===== config.mk =====
export PLATFORM = ihp-sg13g2
export DESIGN_NAME = qbus_reg_slave
export DESIGN_NICKNAME = d
export VERILOG_FILES = /design/src/rtl/qbus_reg_slave.sv
export SDC_FILE = /design/constraint.sdc
export NUM_CORES = 1
export LEC_CHECK = 0
export BUFFER_PORTS_ARGS = -buffer_cell sg13g2_buf_2
export CAP_MARGIN = 10
export CORE_ASPECT_RATIO = 1.2
export CORE_UTILIZATION = 44
export DETAILED_ROUTE_END_ITERATION = 10
export HOLD_SLACK_MARGIN = 0.15
export PLACE_DENSITY = 0.77
export SLEW_MARGIN = 10
export SYNTH_ARGS = -nofsm -noshare
export SYNTH_HDL_FRONTEND = slang
export SYNTH_SLANG_ARGS = --single-unit
export TNS_END_PERCENT = 1

===== constraint.sdc =====
create_clock -name clk -period 1.05 [get_ports clk]
set_input_delay 0 -clock clk [delete_from_list [all_inputs] [get_ports clk]]
set_output_delay 0 -clock clk [all_outputs]
set_load 0.05 [all_outputs]

===== src/rtl/qbus_reg_slave.sv =====
// QBUS programmed-I/O responder for the card's device registers.
// It decodes the I/O-page address at SYNC, then runs DATI/DATO(B)/DATIO(B) data phases.
module qbus_reg_slave #(
  parameter int RPLY_DELAY = 2
) (
  input  logic        clk,
  input  logic        reset_n,
  input  logic        bus_sync,
  input  logic        bus_din,
  input  logic        bus_dout,
  input  logic        bus_wtbt,
  input  logic        bus_bs7,
  input  logic [21:0] bus_ad,
  output logic        bus_rply,
  output logic        bus_da_oe,
  output logic [15:0] bus_da_out,
  output logic [12:0] reg_addr,
  output logic        reg_rd,
  output logic        reg_wr,
  output logic [15:0] reg_wdata,
  output logic [1:0]  reg_bmask,
  input  logic        reg_addr_match,
  input  logic [15:0] reg_rdata
);

  localparam int CW = (RPLY_DELAY > 1) ? $clog2(RPLY_DELAY) : 1;

  typedef enum logic [2:0] {
    IDLE, DECODE, SELECTED, IGNORE, RD_SETTLE, RD_RPLY, WR_STROBE, WR_RPLY
  } state_t;

  state_t          state_reg, state_next;
  logic [CW-1:0]   cnt_reg, cnt_next;
  logic            sync_prev_reg;
  logic [12:0]     addr_reg;
  logic [15:0]     wdata_reg;
  logic [1:0]      bmask_reg;
  logic [1:0]      bmask_next;
  logic [15:0]     da_out_reg;
  logic            addr_load, wdata_load, capture;
  logic            unused_ad;

  assign unused_ad = ^bus_ad[21:16];

  // Byte lane gi is enabled for a word write, or for a byte write whose address LSB selects it.
  genvar gi;
  generate
    for (gi = 0; gi < 2; gi++) begin : g_lane
      assign bmask_next[gi] = !bus_wtbt || (addr_reg[0] == 1'(gi));
    end
  endgenerate

  always_comb begin
    state_next = state_reg;
    cnt_next   = cnt_reg;
    addr_load  = 1'b0;
    wdata_load = 1'b0;
    capture    = 1'b0;
    case (state_reg)
      IDLE: begin
        if (bus_sync && !sync_prev_reg) begin
          addr_load  = bus_bs7;
          state_next = bus_bs7 ? DECODE : IGNORE;
        end
      end
      DECODE:   state_next = reg_addr_match ? SELECTED : IGNORE;
      IGNORE:   state_next = IGNORE;
      SELECTED: begin
        if (bus_din) begin
          cnt_next   = CW'(RPLY_DELAY - 1);
          state_next = RD_SETTLE;
        end else if (bus_dout) begin
          wdata_load = 1'b1;
          state_next = WR_STROBE;
        end
      end
      RD_SETTLE: begin
        if (cnt_reg == '0) begin
          capture    = 1'b1;
          state_next = RD_RPLY;
        end else begin
          cnt_next = cnt_reg - 1'b1;
        end
      end
      RD_RPLY:   if (!bus_din) state_next = SELECTED;
      WR_STROBE: state_next = WR_RPLY;
      WR_RPLY:   if (!bus_dout) state_next = SELECTED;
      default:   state_next = IDLE;
    endcase
    // Losing SYNC aborts whatever is in flight, including a pending read capture.
    if (!bus_sync) begin
      state_next = IDLE;
      capture    = 1'b0;
      wdata_load = 1'b0;
    end
  end

  always_ff @(posedge clk or negedge reset_n) begin
    if (!reset_n) begin
      state_reg     <= IDLE;
      cnt_reg       <= '0;
      sync_prev_reg <= 1'b0;
      addr_reg      <= '0;
      wdata_reg     <= '0;
      bmask_reg     <= 2'b00;
      da_out_reg    <= '0;
    end else begin
      state_reg     <= state_next;
      cnt_reg       <= cnt_next;
      sync_prev_reg <= bus_sync;
      if (addr_load) addr_reg <= bus_ad[12:0];
      if (wdata_load) begin
        wdata_reg <= bus_ad[15:0];
        bmask_reg <= bmask_next;
      end
      if (capture) da_out_reg <= reg_rdata;
    end
  end

  // Handshake outputs drop in the same cycle SYNC is seen low.
  assign bus_rply   = bus_sync && ((state_reg == RD_RPLY) || (state_reg == WR_RPLY));
  assign bus_da_oe  = bus_sync && (state_reg == RD_RPLY);
  assign reg_rd     = capture;
  assign reg_wr     = bus_sync && (state_reg == WR_STROBE);
  assign bus_da_out = da_out_reg;
  assign reg_addr   = addr_reg;
  assign reg_wdata  = wdata_reg;
  assign reg_bmask  = bmask_reg;

endmodule


Yosys cells after proc, flatten, opt, wreduce, memory -nomap -nowiden:

Cells that the tools add are included.

* register bits after elaboration: 52
* output and inout port bits: 51

* reduce and logical (&&, ||, !) cells: 13
* equal/unequal tests: 13
* add/sub/neg operators: 1
* multiplexer cells: 22
* bitwise gates (word level): 1

Operators with widths (count)
* case mux 3 bit (8 select lines): 1
* 2-to-1 mux 3 bit: 7
* == test 3 bit (second input constant): 4
* 2-to-1 mux 1 bit: 12
* inequality test 3 bit (second input constant): 4
* == test 3 x 2 -> 1 bit (second input constant): 2
* AND reduction 5 bit: 1
* logical AND 1 bit: 4
* inequality test 4 bit (second input constant): 1
* == test 3 x 1 -> 1 bit (second input constant): 1
* zero test 3 bit: 1
* logical OR 1 bit: 3
* zero test 1 bit: 2
* 2-to-1 mux 2 bit: 1
* inequality test 2 bit (second input constant): 1
* case mux 1 bit (2 select lines): 1
* AND reduction 2 bit: 1
* nonzero test 2 bit: 1
* inverter 1 bit: 1
* subtractor 1 bit (second input constant): 1

Logic depth before layout (Yosys ltp):

Gate-level depths: netlist (run 1).

* depth after elaboration: 5
* mapped depth: 6
* depth with buffers taken out: 4

Least setup slack after synthesis (run 1):

No wires, ideal clock.

* path kind: register to register
* start: register state_reg[0]
* end: register da_out_reg[10], in the netlist bus_da_out[10]
* setup time: 123 ps
* required time: 927 ps
* buffers on the path: 1
* cell stages (with the launch flop): 6
* arrival: 980 ps
* setup slack: -53 ps
* period minus slack after synthesis: 1103 ps
* path through: dfrbpq_1 nor2b_2 nand2_2 nor3_2 buf_8 mux2_1

* word-level cells in the longest chain between the ends: 3

RTL lines
* start, declared: line 32 `state_t state_reg, state_next;`
* start signal, assigned: line 108 `state_reg <= state_next;`
* == test 3 bit: line 59 `case (state_reg)`
* 2-to-1 mux 1 bit: line 59
* 2-to-1 mux 1 bit: line 91 `if (!bus_sync) begin`
* via reg_rd: line 18 `output logic reg_rd,`
* end signal, assigned: line 116 `if (capture) da_out_reg <= reg_rdata;`
* end, declared: line 39 `logic [15:0] da_out_reg;`

The timed path passes the listed nets, and every way through them passes these cells.
A chain may end at the register's enable or synchronous reset.

Final worst setup path (run 1):

* start: register state_reg[0]
* end: register da_out_reg[2], in the netlist bus_da_out[2]

* word-level cells in the longest chain between the ends: 3

RTL lines (line)
* == test 3 bit: 59
* 2-to-1 mux 1 bit: 59
* 2-to-1 mux 1 bit: 91

No other way between the ends.

==> flow_metrics.tcl, run 1 <==
set metrics [dict create \
    status "completed" \
    crit_chain "nor2b_2 > nand2_2 > nor3_2 > buf_4 > mux2_2" \
    start_util_pct 46.67 \
    whs_ns 0.1531 \
    place_area_um2 4854 \
    synthCells 150 \
    r2r_start "state_reg[0]" \
    grtUsageTotal_pct 6.950 \
    cp-start-kind "register" \
    path_buf_inv 1 \
    cp_slowest_stage_delay_ns 0.19 \
    tap_cells 0 \
    die_area_um2 16770 \
    timing.final.ws_setup_ns 0.04896 \
    hold_violations 0 \
    tns_ns 0 \
    min_from "bus_sync" \
    drive_above_1_share_pct 39.74 \
    clkTransAtPathRegs_ns 0.05 \
    drc 0 \
    syn_nets 196 \
    routed_via_density 5.296 \
    startpoint "state_reg[0]" \
    grt_antenna_before_repair 0 \
    layout_min_cycle_time_ns 1.001 \
    cts_tree "done" \
    hpwl_mm 6.063 \
    vias 1626 \
    synth_flop_cell "dfrbpq_1" \
    dr.first_iter.drc_count 74 \
    netlist_area_um2 3919 \
    clockBufferDepth 2 \
    required_ns 1.17 \
    fin_skew_ns 0.004724 \
    cts-root-buf "buf_4" \
    synth.distinct_cells 24 \
    final_nets 351 \
    worstSetupPathType "reg -> reg" \
    crit_path_end_kind "register" \
    ioPinCount 97 \
    grt_max_degree 9 \
    diodes 0 \
    overflow 0 \
    path_max_fanout 8 \
    ys_ff_latch 52 \
    h-tree-depth 3 \
    dpl_worst_slack_ns 0.03239 \
    synthToLayoutAreaGrowth_pct 45.93 \
    ir_drop_v 0.01184 \
    ant_nets 0 \
    setup_viol 0 \
    drv_fanout 0 \
    final-max-slew-violation-count 0 \
    clock-sinks 52 \
    syn_area_per_cell_um2 26.13 \
    io_buffers 90 \
    max_slew_margin_pct 90.84 \
    path_delay_family "simple AND/OR/NAND/NOR gates" \
    drv_cap 0 \
    grt_pass1_vias 1809 \
    yosysSeqAreaShare_pct 65.00 \
    slowest_stage "dfrbpq_2" \
    drtPass1Iterations 4 \
    rsz0062_at_grt "true" \
    die_height_um 138.4 \
    place.gp.congestion 0.5424 \
    core_um2 8397 \
    routed_wirelength_mm 8.402 \
    insertion_delay_ns 0.23 \
    hold_path_class "in -> reg" \
    clock.fmax_ghz 0.9990 \
    rows 26 \
    worst_ep_arrival_time_ns 1.12 \
    chipWidth_um 121.2 \
    p_leak_nw 218.9 \
    max_slew.worst_pin.slew_ns 0.2297 \
    numCtsBuffers 9 \
    fin_crit_sh_pct 95.34 \
    wl_per_cell_um 27.37 \
    fin_area_um2 5719 \
    power.density_nw_per_um2 1417 \
    ys.warnings.count 1 \
    grt_first_pass_wirelength_mm 12.69 \
]
[per-stage QoR]
stage | utilization (%) | power [mW] | std cells
final | 68.11 | 8.105 | 307
after global routing | 68.11 | 8.415 | 307
after CTS | 67.50 | 8.112 | 306
after detailed placement | 57.80 | 7.291 | 254
after global placement | 57.80 | 7.251 | 254
after floorplan | - | 6.349 | 150
[where the power goes]
| part | switching, mW | internal [mW] |
|---|---|---|
| Combinational | 1.99 | 1.13 |
| Clock | 0.412 | 0.327 |
| Sequential | 0.322 | 3.93 |
[cell usage after synthesis (2+ instances only)]
cell | instances | area [um^2]
a21oi_1 | 6 | 54.43
dfrbpq_1 | 52 | 2547
nand3_1 | 4 | 36.29
buf_2 | 4 | 36.29
o21ai_1 | 7 | 63.50
nand4_1 | 2 | 21.77
nand2_1 | 3 | 21.77
nor2b_1 | 2 | 18.14
mux2_2 | 7 | 139.7
nand3b_1 | 2 | 25.40
inv_1 | 4 | 21.77
mux2_1 | 41 | 743.9
buf_8 | 2 | 47.17
nor2_1 | 4 | 29.03
[repair_timing]
action,4_1_cts,5_1_grt
pin swaps,0,3
gates resized for setup,4,6
setup endpoints to repair,1,38
endpoints found under the hold margin,57,0
hold buffers,39,0
setup buffers,0,1
[cell families (layout without fill, tap and decap cells)]
| family | after synthesis | after routing | synth area share, % |
|---|---|---|---|
| AND/OR/NAND/NOR | 24 | 24 | 5.972 |
| multiplexers | 48 | 48 | 22.55 |
| flip-flops | 52 | 52 | 65.00 |
| AO/OA/AOI/OAI | 14 | 14 | 3.333 |
| buffers and inverters | 12 | 169 | 3.148 |
[cells in the final DEF (no fill, tap or decap)]
cell / instances
a21o_1: 1
inv_4: 1
nand3_1: 4
a21oi_2: 1
nor4_1: 1
nor2b_1: 2
and2_1: 1
nand3b_1: 2
buf_4: 10
nor2_1: 4
buf_1: 14
nor3_2: 1
nand2_2: 1
dlygate4sd3_1: 39
dfrbpq_2: 3
o21ai_1: 7
buf_8: 4
nor3_1: 1
dfrbpq_1: 49
and3_1: 1
a21oi_1: 5
mux2_1: 41
nand2_1: 3
buf_2: 92
nand4_1: 2
mux2_2: 7
buf_16: 1
inv_1: 8
nor2b_2: 1
[final cells by class]
cell class,instances,area [um^2]
fillers,374,2678
multi-input cells,86,1254
flip-flops and latches,52,2553
clock inverters,4,21.77
inverters,5,32.66
clock buffers,9,130.6
repair buffers,151,1727
[final timing paths]
check | endpoint | slack [ns] | cells after the start
setup / recovery | bus_da_out[2] | 0.05 | 5
hold / removal | state_reg[0] | 0.15 | 5
setup reg to reg | bus_da_out[2] | 0.05 | 5
hold reg to reg | reg_bmask[1] | 0.30 | 2
max in group asynchronous | bus_da_out[12] | 0.37 | 3
min in group asynchronous | bus_da_out[8] | 0.49 | 3
[worst reg2reg max path: stages (launching register included)]
cell,delay [ns]
dfrbpq_2,0.19
nor2b_2,0.10
nand2_2,0.07
nor3_2,0.15
buf_4,0.18
mux2_2,0.19
[per-layer routing]
layer / wire length, um / global-route usage, % / vias to the layer above / part of all wire, %
Metal3: 3570 / 10.42 / 10 / 42
Metal2: 4768 / 18.06 / 730 / 57
Metal4: 63 / 0 / 0 / 0.75
Metal1: - / - / 886 / -
Metal5: 0 / 0 / - / 0
Note: power is estimated with default switching activity, not from simulation.
==> run 2: changes to the inputs <==
RECOVER_POWER = 50   (was default)
TNS_END_PERCENT = default   (was 1)
==> run 2 against run 1 <==
Compared with the run above: sequential power hardly changed; first-iteration DRC count is 30% higher; power is 2.5% lower; worst setup slack better by 0.011 ns; register-to-register slack hardly changed; clock power is 0.7% lower; sequential cell count stayed put; critical path type unchanged.
==> flow_metrics.tcl, run 2 (synthesis results as in run 1) <==
set metrics [dict create \
    layout_common_cells "66 x buf_1, 49 x dfrbpq_1, 45 x buf_2, 41 x mux2_1, 39 x dlygate4sd3_1" \
    dr.first_iter.drc_count 96 \
    die_height_um 138.4 \
    path_buf_inv 2 \
    io_buffers 90 \
    vias 1657 \
    post-place-cells 254 \
    cts-root-buf "buf_4" \
    clockPowerShare_pct 9.3 \
    grt_max_degree 9 \
    p_sw_share_pct 34.15 \
    ir_drop_v 0.01268 \
    start_util_pct 46.67 \
    core_um2 8397 \
    drv_fanout 0 \
    ant_nets 0 \
    routed_via_density 5.311 \
    grt_antenna_before_repair 0 \
    rsz0062_at_grt "false" \
    hpwl_mm 6.063 \
    dpl_worst_slack_ns 0.03239 \
    path_max_fanout 8 \
    die_area_um2 16770 \
    diodes 0 \
    slowest_stage "dfrbpq_2" \
    clock-sinks 52 \
    max_slew.worst_pin.slew_ns 0.2462 \
    cp_slowest_stage_delay_ns 0.21 \
    crit_path_end_kind "register" \
    worstSetupPathType "reg -> reg" \
    final_nets 356 \
    overflow 0 \
    path_delay_family "simple AND/OR/NAND/NOR gates" \
    clock.fmax_ghz 1.010 \
    drive_above_1_share_pct 23.72 \
    post-route-util_pct 67.20 \
    ioPinCount 97 \
    cp-start-kind "register" \
    rrSetupSlack_ns 0.06 \
    synthToLayoutAreaGrowth_pct 43.98 \
    p_seq_share_pct 53.6 \
    clkTransAtPathRegs_ns 0.05 \
    numCtsBuffers 9 \
    grt_pass1_vias 1809 \
    power.density_nw_per_um2 1400 \
    status "completed" \
    drtPass1Iterations 4 \
    grtUsageTotal_pct 6.950 \
    worst_ep_arrival_time_ns 1.10 \
    routed_wirelength_mm 8.420 \
    drc 0 \
    layout_commonest_cell "buf_1" \
    layout_min_cycle_time_ns 0.9905 \
    fin_crit_sh_pct 94.33 \
    cts_tree "done" \
    critPathMostFrequentCell "buf_8" \
    max_slew_margin_pct 90.18 \
    grt_first_pass_wirelength_mm 12.69 \
    h-tree-depth 3 \
    fin_area_um2 5643 \
    switchingPower_mw 2.697 \
    timing.final.ws_setup_ns 0.05954 \
    combPwrFrac_pct 37.1 \
    clockBufferDepth 2 \
    p_leak_nw 217.4 \
    final-max-slew-violation-count 0 \
    place_area_um2 4854 \
    place.gp.congestion 0.5424 \
    rows 26 \
    required_ns 1.16 \
    final_cells 312 \
    tap_cells 0 \
    setup_viol 0 \
    chipWidth_um 121.2 \
    wl_per_cell_um 26.99 \
    insertion_delay_ns 0.23 \
    internal-power_mw 5.201 \
    hold_path_class "in -> reg" \
    drv_cap 0 \
    crit_chain "nor2b_1 > nand4_1 > buf_8 > buf_8 > mux2_1" \
    fin_skew_ns 0.004805 \
    hold_violations 0 \
]
[run 2: cell count changes in the layout (fill, tap and decap cells not counted), sizes merged]
cell  before  now
buf      121  126
[run 2: timing repair]
item | CTS | global route
setup buffers | 0 | 6
pin swaps | 0 | 3
resized for setup | 4 | 5
hold endpoints to repair | 57 | 0
setup endpoints to repair | 1 | 38
hold buffers | 39 | 0
gates cloned | 0 | 0
[run 2: worst min-delay path, stage by stage]
cell and delay, ns:
buf_1 0.07, nor2b_2 0.11, nand2_2 0.03, nor3_2 0.05, mux2_2 0.10
[run 2: power by group through the flow]
stage,Clock [mW],Sequential [mW],Combinational [mW]
finish,0.734,4.24,2.93
global placement,0,4.26,2.99
global route,0.826,4.31,3.08
floorplan,0,5.59,0.758
CTS,0.760,4.24,3.11
detailed placement,0,4.27,3.02
[run 2: worst paths after layout]
path / from / to / cells after the start
min in group asynchronous: reset_n / bus_da_out[8] / 3
max in group asynchronous: reset_n / bus_da_out[11] / 3
setup reg to reg: state_reg[1] / reg_wdata[7] / 5
setup / recovery: state_reg[1] / reg_wdata[7] / 5
hold reg to reg: reg_bmask[1] / reg_bmask[1] / 2
hold / removal: bus_sync / bus_da_out[5] / 5
[run 2: routing by layer]
layer   GRT usage (%)  up-vias  routed length [um]  share of wire (%)
Metal3          10.42       15                3544                 42
Metal5              0        -                   0                  0
Metal2          18.06      745                4844                 58
Metal1              -      897                   -                  -
Metal4              0        0                  31               0.37
[run 2: layout make-up]
cell class,count,area [um^2]
Timing Repair Buffer,156,1657
Clock inverter,4,21.77
Sequential cell,52,2553
Clock buffer,9,130.6
Inverter,5,32.66
Fill cell,399,2754
Multi-Input combinational cell,86,1248
[run 2: through the flow]
| stage | setup TNS (ns) | power (mW) | hold WS, ns |
|---|---|---|---|
| 3_5_place_dp | 0 | 7.291 | 0.1269 |
| 6_report | 0 | 7.898 | 0.1921 |
| 5_1_grt | 0 | 8.221 | 0.1962 |
| 2_1_floorplan | -0.3787 | 6.349 | 0.03223 |
| 4_1_cts | -0.003549 | 8.112 | 0.1369 |
| 3_3_place_gp | 0 | 7.251 | 0.1249 |
==> run 3: changes to the inputs <==
PLACE_DENSITY = 0.76   (was 0.77)
==> run 3 against run 2 <==
Compared with the run above: worst setup slack got worse by 0.0051 ns; register-to-register slack barely moved; cell area rose by 0.71%; sequential share of layout area fell by 0.32 points; utilization rose by 0.48 points; maximum frequency fell by 0.51%; final cell count rose by 2.2%; critical path depth did not move; count of clock-buffer cells in the layout rose by 3; via count rose by 4.9%; wire length rose by 7.3%; non-clock buffer count rose by 4; largest cell class unchanged.
==> flow_metrics.tcl, run 3 (synthesis results as in run 1) <==
set metrics [dict create \
    r2r_end "reg_wdata[2]" \
    slowest_stage "dfrbpq_2" \
    critPathMostFrequentCell "buf_4" \
    layout_min_cycle_time_ns 0.9956 \
    grt_first_pass_wirelength_mm 13.56 \
    grtUsageTotal_pct 7.521 \
    endpoint "reg_wdata[2]" \
    routed.top_layer "Metal4" \
    dpl_worst_slack_ns 0.01098 \
    cts-root-buf "buf_4" \
    start_util_pct 46.67 \
    crit_path_end_kind "register" \
    tap_cells 0 \
    ioPinCount 97 \
    chipWidth_um 121.2 \
    clkTransAtPathRegs_ns 0.04 \
    clockBufferDepth 2 \
    clock.fmax_ghz 1.004 \
    cts_tree "done" \
    p_total_mw 7.982 \
    routed_wirelength_mm 9.033 \
    metal2Wirelength_mm 5.790 \
    whs_ns 0.2400 \
    hold_path_class "in -> reg" \
    ant_nets 0 \
    h-tree-depth 3 \
    crit_chain "nor2b_1 > nand4_1 > buf_4 > buf_4 > mux2_1" \
    required_ns 1.16 \
    dr.first_iter.drc_count 103 \
    rrSetupSlack_ns 0.05 \
    routed_via_density 5.448 \
    num-fill-cells 407 \
    core_um2 8397 \
    drv_cap 0 \
    grt_antenna_before_repair 0 \
    r2r_start "state_reg[1]" \
    final-max-slew-violation-count 0 \
    hold_violations 0 \
    layout_common_cells "69 x buf_1, 49 x dfrbpq_1, 49 x buf_2, 41 x mux2_1, 39 x dlygate4sd3_1" \
    hpwl_mm 6.440 \
    wl_metal3_mm 2.969 \
    io_buffers 90 \
    die_height_um 138.4 \
    max_slew_margin_pct 90.22 \
    rows 26 \
    numCtsBuffers 9 \
    worstSetupPathType "reg -> reg" \
    drive_above_1_share_pct 24.45 \
    drtPass1Iterations 4 \
    timing.final.ws_setup_ns 0.05445 \
    die_area_um2 16770 \
    cp_slowest_stage_delay_ns 0.22 \
    vias 1738 \
    max_slew.worst_pin.slew_ns 0.2451 \
    synthToLayoutAreaGrowth_pct 45.00 \
    diodes 0 \
    grt_pass1_vias 1828 \
    cp-start-kind "register" \
    grt_max_degree 9 \
    drc 0 \
    place.gp.congestion 0.5128 \
    dr_wl_metal4_um 273 \
    layout_commonest_cell "buf_1" \
    path_max_fanout 7 \
    worst_ep_arrival_time_ns 1.11 \
    fin_skew_ns 0.008943 \
    fin_crit_sh_pct 94.81 \
    ff2ff_path_depth 5 \
    wl_per_cell_um 28.32 \
    p_leak_nw 213.6 \
    status "completed" \
    setup_viol 0 \
    overflow 0 \
    final_nets 360 \
    ir_drop_v 0.009549 \
    startpoint "state_reg[1]" \
    clock-sinks 52 \
    power.density_nw_per_um2 1405 \
    insertion_delay_ns 0.23 \
    drv_fanout 0 \
]
## run 3: changes by cell type in the layout (fill, tap and decap cells not counted), sizes merged
cell | previous run | this run
buf | 126 | 133
## run 3: how the worst min path moves through the flow
stage,end,slack (ns),startpoint,cells past startpoint
detailed placement,sync_prev_reg,0.13,bus_sync,1
finish,state_reg[0],0.24,bus_sync,6
global route,bus_da_out[6],0.25,bus_sync,6
global placement,sync_prev_reg,0.12,bus_sync,1
floorplan,sync_prev_reg,0.03,bus_sync,0
CTS,bus_da_out[6],0.22,bus_sync,6
## run 3: power by group
part | internal, mW | total [mW] | switching, mW
combinational | 0.955 | 2.97 | 2.01
clock | 0.359 | 0.773 | 0.413
sequential | 3.93 | 4.24 | 0.316
total | 5.24 | 7.98 | 2.74
## run 3: area by class of cell
class	instances	area [um^2]	share of cell area, %
timing repair buffer	160	1675	29.47
clock buffer	12	152.4	2.682
inverter	5	32.66	0.5747
sequential	52	2553	44.92
multi-input combinational	86	1248	21.97
clock inverter	4	21.77	0.3831
## run 3: metal layers
layer,global-route usage (%),up-vias
Metal3,9.087,35
Metal1,-,912
Metal4,0.5677,0
Metal2,21.68,791
Metal5,0,-
## run 3: what timing repair did
| action | 4_1_cts | 5_1_grt |
|---|---|---|
| setup endpoints to repair | 10 | 16 |
| gates resized for setup | 4 | 4 |
| hold buffers | 39 | 0 |
| hold endpoints to repair | 54 | 0 |
| setup buffers | 2 | 4 |
| pin swaps | 0 | 1 |
## run 3: worst max-delay path, delay by kind of cell (launching register included)
family / cells / cell delay [ns]
flip-flops: 1 / 0.22
buffers and inverters: 2 / 0.23
multiplexers: 1 / 0.14
AND/OR/NAND/NOR: 2 / 0.29
## run 3: through the flow
stage	instance area (um^2)	util, %	setup TNS [ns]	instances
5_1_grt	5683	67.68	-0.0003998	319
2_1_floorplan	3921	-	-0.3787	150
3_3_place_gp	4877	58.08	0	258
4_1_cts	5721	68.13	0	315
3_5_place_dp	4877	58.08	0	258
6_report	5683	67.68	0	319
